<file path="src/rtl/dna_pkg.sv">
// Shared types for the DNA stream searcher: 2-bit nucleotide encoding and search FSM states.
package dna_pkg;

    typedef enum logic [1:0] {
        NUC_A = 2'b00,
        NUC_C = 2'b01,
        NUC_G = 2'b10,
        NUC_T = 2'b11
    } nuc_t;

    typedef enum logic [1:0] {
        S_IDLE,
        S_RUN,
        S_DONE
    } search_state_t;

endpackage

</file>
<file path="src/rtl/dna_window_match.sv">
// Sliding nucleotide window with saturating fill count; compares the newest pat_len symbols
// (the incoming nuc_i included) against a pattern whose symbol 0 is the oldest.
module dna_window_match
    import dna_pkg::*;
#(
    parameter int MAX_PAT = 8,
    parameter int PL_W    = $clog2(MAX_PAT + 1)
) (
    input  logic                 clock,
    input  logic                 reset,
    input  logic                 clear_i,
    input  logic                 shift_i,
    input  nuc_t                 nuc_i,
    input  logic [2*MAX_PAT-1:0] pattern_i,
    input  logic [PL_W-1:0]      pat_len_i,
    output logic                 match_o
);

    localparam int IDX_W = (MAX_PAT > 1) ? $clog2(MAX_PAT) : 1;

    nuc_t             win_q [MAX_PAT];  // win_q[0] holds the most recently shifted symbol
    logic [PL_W-1:0]  fill_q;
    nuc_t             cand  [MAX_PAT];
    logic [IDX_W-1:0] idx;

    // NOTE: the window is a few flops rather than a RAM, so it takes the reset like any other state.
    always_ff @(posedge clock) begin
        if (reset || clear_i) begin
            for (int k = 0; k < MAX_PAT; k++) win_q[k] <= NUC_A;
            fill_q <= '0;
        end else if (shift_i) begin
            win_q[0] <= nuc_i;
            for (int k = 1; k < MAX_PAT; k++) win_q[k] <= win_q[k-1];
            if (int'(fill_q) < MAX_PAT) fill_q <= fill_q + 1'b1;
        end
    end

    // NOTE: every variable gets its default before any conditional update, so no latch is inferred.
    always_comb begin
        cand[0] = nuc_i;
        for (int k = 1; k < MAX_PAT; k++) cand[k] = win_q[k-1];
        idx     = '0;
        match_o = (pat_len_i != '0) && (int'(fill_q) + 1 >= int'(pat_len_i));
        for (int j = 0; j < MAX_PAT; j++) begin
            if (j < int'(pat_len_i)) begin
                idx = IDX_W'(int'(pat_len_i) - 1 - j);
                if (pattern_i[2*j +: 2] != cand[idx]) match_o = 1'b0;
            end
        end
    end

endmodule

</file>
<file path="src/rtl/dna_stream_search.sv">
// Streaming DNA pattern searcher over a 1-cycle-latency sequence memory; reports the first match.
// Optional feature macro DNA_SEARCH_COUNT_EN: scan to the end and count every (overlapping) match.
module dna_stream_search
    import dna_pkg::*;
#(
    parameter int ADDR_W  = 16,
    parameter int MAX_PAT = 8,
    parameter int CNT_W   = 8
) (
    input  logic                         clock,
    input  logic                         reset,
    input  logic                         ready,
    input  logic [ADDR_W-1:0]            dna_start,
    input  logic [ADDR_W-1:0]            dna_length,
    input  logic [2*MAX_PAT-1:0]         pattern,
    input  logic [$clog2(MAX_PAT+1)-1:0] pat_len,
    output logic                         seq_re,
    output logic [ADDR_W-1:0]            seq_addr,
    input  logic [1:0]                   seq_data,
    output logic                         done,
    output logic                         found_it,
    output logic                         error,
    output logic [ADDR_W-1:0]            match_pos
`ifdef DNA_SEARCH_COUNT_EN
    ,
    output logic [CNT_W-1:0]             match_count
`endif
);

    localparam int PL_W = $clog2(MAX_PAT + 1);

    search_state_t        state_q;
    logic [ADDR_W-1:0]    start_q;
    logic [ADDR_W-1:0]    len_q;
    logic [ADDR_W-1:0]    issued_q;
    logic [ADDR_W-1:0]    arr_idx_q;
    logic [ADDR_W-1:0]    seq_addr_q;
    logic [ADDR_W-1:0]    match_pos_q;
    logic [2*MAX_PAT-1:0] pat_q;
    logic [PL_W-1:0]      pat_len_q;
    logic                 seq_re_q;
    logic                 rd_valid_q;
    logic                 done_q;
    logic                 found_q;
    logic                 error_q;

    logic                 accept;
    logic                 req_bad;
    logic [ADDR_W:0]      req_end;
    logic                 win_match;
    logic                 last_nuc;
    logic                 stop_now;
    logic [ADDR_W-1:0]    match_pos_d;

    assign accept  = ready && (state_q == S_IDLE || state_q == S_DONE);
    assign req_end = {1'b0, dna_start} + {1'b0, dna_length};
    assign req_bad = (pat_len == '0)
                  || (int'(pat_len) > MAX_PAT)
                  || ({{ADDR_W{1'b0}}, pat_len} > {{PL_W{1'b0}}, dna_length})
                  || (req_end > {1'b1, {ADDR_W{1'b0}}});

    // arr_idx_q is the index of the nucleotide currently on seq_data.
    assign last_nuc    = (arr_idx_q == len_q - 1'b1);
    assign match_pos_d = start_q + arr_idx_q + ADDR_W'(1) - ADDR_W'(pat_len_q);

`ifdef DNA_SEARCH_COUNT_EN
    assign stop_now = rd_valid_q && last_nuc;
`else
    assign stop_now = rd_valid_q && (last_nuc || win_match);
`endif

    dna_window_match #(
        .MAX_PAT (MAX_PAT),
        .PL_W    (PL_W)
    ) u_window (
        .clock     (clock),
        .reset     (reset),
        .clear_i   (accept),
        .shift_i   (rd_valid_q),
        .nuc_i     (nuc_t'(seq_data)),
        .pattern_i (pat_q),
        .pat_len_i (pat_len_q),
        .match_o   (win_match)
    );

    // NOTE: all state here uses <= so every register is computed from pre-edge values.
    always_ff @(posedge clock) begin
        if (reset) begin
            state_q     <= S_IDLE;
            start_q     <= '0;
            len_q       <= '0;
            pat_q       <= '0;
            pat_len_q   <= '0;
            issued_q    <= '0;
            arr_idx_q   <= '0;
            seq_addr_q  <= '0;
            seq_re_q    <= 1'b0;
            rd_valid_q  <= 1'b0;
            done_q      <= 1'b0;
            found_q     <= 1'b0;
            error_q     <= 1'b0;
            match_pos_q <= '0;
        end else begin
            case (state_q)
                S_IDLE, S_DONE: begin
                    if (accept) begin
                        start_q     <= dna_start;
                        len_q       <= dna_length;
                        pat_q       <= pattern;
                        pat_len_q   <= pat_len;
                        issued_q    <= ADDR_W'(1);
                        arr_idx_q   <= '0;
                        seq_addr_q  <= dna_start;
                        rd_valid_q  <= 1'b0;
                        found_q     <= 1'b0;
                        match_pos_q <= '0;
                        done_q      <= req_bad;
                        error_q     <= req_bad;
                        seq_re_q    <= !req_bad;
                        state_q     <= req_bad ? S_DONE : S_RUN;
                    end
                end
                S_RUN: begin
                    if (issued_q != len_q) begin
                        seq_addr_q <= seq_addr_q + 1'b1;
                        issued_q   <= issued_q + 1'b1;
                    end else begin
                        seq_re_q <= 1'b0;
                    end
                    rd_valid_q <= seq_re_q;
                    if (rd_valid_q) arr_idx_q <= arr_idx_q + 1'b1;
                    if (rd_valid_q && win_match && !found_q) begin
                        found_q     <= 1'b1;
                        match_pos_q <= match_pos_d;
                    end
                    // Reads still in flight when the search stops are simply never looked at.
                    if (stop_now) begin
                        state_q    <= S_DONE;
                        done_q     <= 1'b1;
                        seq_re_q   <= 1'b0;
                        rd_valid_q <= 1'b0;
                    end
                end
                default: state_q <= S_IDLE;
            endcase
        end
    end

`ifdef DNA_SEARCH_COUNT_EN
    logic [CNT_W-1:0] count_q;

    always_ff @(posedge clock) begin
        if (reset || accept) begin
            count_q <= '0;
        end else if (state_q == S_RUN && rd_valid_q && win_match && count_q != '1) begin
            count_q <= count_q + 1'b1;
        end
    end

    assign match_count = count_q;
`else
    logic [CNT_W-1:0] unused_cnt_w;
    assign unused_cnt_w = '0;
`endif

    assign seq_re    = seq_re_q;
    assign seq_addr  = seq_addr_q;
    assign done      = done_q;
    assign found_it  = found_q;
    assign error     = error_q;
    assign match_pos = match_pos_q;

endmodule

</file>
<file path="config.mk">
export PLATFORM = asap7
export DESIGN_NAME = dna_stream_search
export DESIGN_NICKNAME = d
export VERILOG_FILES = /design/src/rtl/dna_pkg.sv /design/src/rtl/dna_window_match.sv /design/src/rtl/dna_stream_search.sv
export SDC_FILE = /design/constraint.sdc
export NUM_CORES = 1
export LEC_CHECK = 0
export BUFFER_PORTS_ARGS = -buffer_cell BUFx2_ASAP7_75t_R
export CAP_MARGIN = 20
export CORE_ASPECT_RATIO = 0.75
export CORE_MARGIN = 2
export CORE_UTILIZATION = 65
export CORNER = BC
export CTS_CLUSTER_SIZE = 24
export DETAILED_ROUTE_END_ITERATION = 10
export PLACE_DENSITY = 0.94
export SLEW_MARGIN = 40
export SYNTH_ARGS = -nofsm -noshare
export SYNTH_HDL_FRONTEND = slang
export SYNTH_SLANG_ARGS = --single-unit
</file>
<file path="constraint.sdc">
# times in ps, capacitances in fF
create_clock -name clock -period 1150 [get_ports clock]
set_input_delay 230 -clock clock [delete_from_list [all_inputs] [get_ports clock]]
set_output_delay 230 -clock clock [all_outputs]
set_load 2 [all_outputs]
</file>
# Yosys cells after proc, flatten, opt, wreduce, memory -nomap -nowiden
# Memory sizes are Yosys's and may differ from the RTL's.
# Index checks and enable logic that the tools add are counted.
[word_totals]
input_bits = 57
ff_bits = 127
latch_bits = 0
memories = 1
mem_bits_ro = 0
mem_bits_rw = 16
[mem_list]
columns = ["name", "depth", "word_bits", "read_ports", "rd_ports_with_merged_regs", "write_ports", "line_no", "rtl"]
rows = [
  ["u_window.win_q", 8, 2, 7, 0, 8, "dna_window_match.sv:21", "nuc_t win_q [MAX_PAT];"],
]
[classes]
mux = 80
n_lt_le_gt_ge = 21
n_bitwise = 16
n_addsub = 18
mul = 0
n_eq_ne = 18
shifts = 0
div = 0
reduce_logical = 27
[ops]
columns = ["operator", "n"]
rows = [
  ["$pmux W16 S2", 4],
  ["$mux W16", 7],
  ["$add A16 B1 Y16 const B", 4],
  ["$mux W2", 27],
  ["$bmux W2 S3", 8],
  ["$ge A4 B4 Y1 const B", 8],
  ["$not A3 Y4", 8],
  ["$mux W1", 29],
  ["$add A16 B16 Y17", 1],
  ["$gt A17 B17 Y1 const B", 1],
  ["$add A16 B16 Y16", 1],
  ["$eq A16 B16 Y1", 1],
  ["$gt A4 B16 Y1", 1],
  ["$lt A3 B4 Y1 const A", 4],
  ["$ne A16 B16 Y1", 1],
  ["$ne A2 B2 Y1", 8],
  ["$sub A16 B1 Y16 const B", 1],
  ["$sub A16 B4 Y16", 1],
  ["$reduce_and A3 Y1", 5],
  ["$sub A3 B3 Y3 const B", 4],
  ["$lt A1 B4 Y1 const A", 2],
  ["$lt A2 B4 Y1 const A", 2],
  ["$ne A2 B2 Y1 const B", 4],
  ["$or A1 B1 Y1", 8],
  ["other kinds (22)", 40],
]

# Logic depth before layout (Yosys ltp)
[logic_depth]
ltp_word = 26
mapped_depth = 17

# By module
# Synthesis repeated with hierarchy kept, for this count alone.
[unflattened]
cells_unflattened = 1148
hier_area_um2 = 145.027
[modules_own_cells]
columns = ["module", "seq_area_each_um2", "cells_per_inst", "instances", "area_each_um2"]
rows = [
  ["dna_stream_search", 35.867, 924, 1, 118.171],
  ["dna_window_match", 5.249, 224, 1, 26.856],
]

# Worst setup path before layout
# OpenSTA, ideal clock, no wires.
[synth_path]
path_kind = "input-to-reg"
from = "in ready"
to = "reg issued_q[15]"
cell_stages = 10
t_arrival_ps = 498.3
required_ps = 1135.1
path_slack_ps = 636.8
n_path_buf = 0
path_cell_list = "NAND2x1 -> AND2x4 -> OR3x2 -> OR5x1 -> OR5x1 -> OR3x1 -> OR3x1 -> OR2x2 -> XOR2x2 -> AND2x4"
[synth_between]
elab_chain_cells = 3
[synth_lines]
columns = ["item", "line_no", "rtl"]
rows = [
  ["start: declaration", "dna_stream_search.sv:12", "input logic ready,"],
  ["$logic_and A1 B1 Y1", "dna_stream_search.sv:55", "assign accept = ready && (state_q == S_IDLE || state_q == S_DONE);"],
  ["$ne A2 B1 Y1 (no line)", "--", ""],
  ["$reduce_and A3 Y1 (no line)", "--", ""],
  ["end signal: assignment", "dna_stream_search.sv:126", "issued_q <= issued_q + 1'b1;"],
  ["end: declaration", "dna_stream_search.sv:35", "logic [ADDR_W-1:0] issued_q;"],
]
# No other way between the ends.
# A chain may end at the register's enable or synchronous reset.

# Worst setup path in the final report
[layout_path]
from = "reg pat_len_q[0]"
to = "reg match_pos_q[14], in the netlist match_pos[14]"
[layout_between]
elab_chain_cells = 26
[layout_lines]
columns = ["item", "line_no", "rtl"]
rows = [
  ["start: declaration", "dna_stream_search.sv:40", "logic [PL_W-1:0] pat_len_q;"],
  ["start signal: assignment", "dna_stream_search.sv:110", "pat_len_q <= pat_len;"],
  ["branches (longest 26 deep; another with $sub A3 B1 Y3)", "--", ""],
  ["end signal: assignment", "dna_stream_search.sv:134", "match_pos_q <= match_pos_d;"],
  ["end: declaration", "dna_stream_search.sv:38", "logic [ADDR_W-1:0] match_pos_q;"],
]
# Parallel ways; which one is timed is not known. The select of a mux whose other input is x is not followed.

==> metrics.cfg <==
[detailed_routing]
num_vias=10800
wirelength_um=3050
first_iter_violations=324
drc=0
ant_nets=0
drt-wirelength-per-cell_um=2.35
viasPerCell=8.34
first_pass_iters=4

[min_path]
hp-class=reg -> reg

[cells_and_area]
mostFrequentLayoutCells=141 x DFFHQNx1, 116 x OA211x2, 110 x NAND2x1, 93 x INVx1, 93 x BUFx2
stdcell_area_um2=156
nets=1256
final_common_cell=DFFHQNx1
fin_cells=1301
area_growth_pct=6.92
drive_gt1_share_pct=44.1
diodes=0

[synth]
yosys_warnings=1
synth_area_leader_cell=DFFHQNx1
synthesis.area_um2=146
ys_seq_area_share_pct=28.3
synth_seq_cells=141
syn_inst=1147
synth_cell_types=43
async_flop_share_pct=0
synth_area_leaders=DFFHQNx1 28%, OA211x2 9.3%, XNOR2x2 7.2%
ys.flop_type=DFFHQNx1
syn_area_per_cell_um2=0.127
synth_fp_nets=1208
synth_top_area_share_pct=28.3

[place]
place_inst=1270
numPortBuffers=92
place_congestion=0.606
place_area_um2=150
place_hpwl_um=2310

[timing]
hold_viol=0
finalSetupTns_ps=0
rsz0062_at_grt=false
min_period_over_period_pct=48.3
drv_slew=0
period_needed_ps=555
maxClockFrequency_mhz=1800
relSlewSlack_pct=48.7
clock-skew-final_ps=4.25
setup_viol=0
tightest_slew_ps=164
whs_ps=35.6

[clock_network]
clk_pin_slew_worst_paths_ps=12
ctsRootBufferMaster=BUFx4
htreeDepth=4
post-cts-setup-buffers=0
cts_tree=built
cts.sinks=141
cts.repair.resized=0
holdBufCountCts=0
cts_buffers=17
cts_max_path_buffers=2
clk_latency_ps=64

[floorplanning]
die_width_um=21.3
coreArea_um2=218
num_rows=47
boundaryPins=93
initial_core_util_pct=66.8
dieArea_um2=361
die_h_um=17.0

[status]
status=finished, final reports clean

[critical_path]
crit_fanout=24
crit_required_ps=1198
cp.arrival_ps=603
start_kind=flop
path_class=reg -> reg
endpoint_kind=flop

[power]
p_leak_nw=105
p_per_area_mw_per_mm2=3770
vdd_drop_max_mv=1.40

[run]
drv_cap=0

[global_route]
grt.overflow.total=0
grt_pass1_vias=9552
grt_pass1_wl_um=4770
grt_usage_pct=10.0
grt_max_degree=59

worst max-delay path: stages, from the launching register on:
cell and delay [ps]:
DFFHQNx1 88, INVx1 67, FAx1 46, FAx1 32, AO22x1 30, AO22x1 27
AO22x1 23, OA211x2 32, OR5x1 32, AND4x1 19, OA211x2 28, OR4x1 36
OR2x2 21, AO32x1 22, XNOR2x2 19, OAI22x1 10
power by group:
group / leakage, nW / total, mW / internal [mW] / switching (mW)
combinational: 77.4 / 0.180 / 0.101 / 0.0785
sequential: 22.9 / 0.210 / 0.197 / 0.0135
clock: 4.97 / 0.197 / 0.120 / 0.0774
total: 105 / 0.587 / 0.418 / 0.169
layout make-up:
type / count / area [um^2]
Clock buffer: 24 / 4.81
Clock inverter: 7 / 0.569
Fill cell: 985 / 62.3
Inverter: 94 / 4.14
Multi-Input combinational cell: 846 / 95.3
Sequential cell: 141 / 41.1
Tap cell: 94 / 2.74
Timing Repair Buffer: 95 / 6.97
per-layer routing:
metal / track usage [%] / share of wire [%] / vias to the layer above / wire, um
M1: - / - / 4095 / -
M2: 24.2 / 36 / 5801 / 1110
M3: 19.0 / 46 / 837 / 1400
M4: 3.05 / 14 / 109 / 434
M5: 2.48 / 3.5 / 2 / 106
M6: 0 / 0.16 / 0 / 5
M7: 0 / 0 / - / 0
metrics by stage:
step,util (%),power [mW],setup slack (ps)
floorplan,-,0.372,637
global placement,68.9,0.391,566
detailed placement,68.9,0.393,561
CTS,71.4,0.586,601
global route,71.4,0.600,577
finish,71.4,0.587,595
sequential cells by signal (all words and copies together) (netlist names):
name and cells:
arr_idx_q 16, issued_q 16, len_q 16, match_pos 16, pat_q 16, seq_addr 16, start_q 16, u_window.win_q 14
pat_len_q 4, u_window.fill_q 4, state_q 2, done 1, error 1, found_it 1, rd_valid_q 1, seq_re 1
cells by family after synthesis:
group / count (synthesis) / share of synthesized area (%)
AO/OA/AOI/OAI: 334 / 26.5
AND/OR/NAND/NOR: 363 / 22.7
buffers and inverters: 160 / 6.33
adder cells (fa/ha/maj): 18 / 1.82
flip-flops: 141 / 28.3
XOR/XNOR: 131 / 14.4
worst paths after layout:
path                                   start             to  slack (ps)  cells past startpoint
worst max-delay path            pat_len_q[0]  match_pos[14]         595                     15
worst min-delay path            match_pos[9]   match_pos[9]          36                      1
worst max register to register  pat_len_q[0]  match_pos[14]         595                     15
worst min register to register  match_pos[9]   match_pos[9]          36                      1
cells in the mapped netlist, drive strengths merged, types with 21 or more instances:
master / count
DFFHQN: 141
OA211: 116
NAND2: 111
AO21: 74
AOI21: 21
BUF: 66
INV: 94
NOR2: 27
XOR2: 65
XNOR2: 66
AND3: 47
AND2: 62
OR2: 29
OAI21: 23
OR3: 47
OA21: 41
Power figures use the tool's default switching activity.
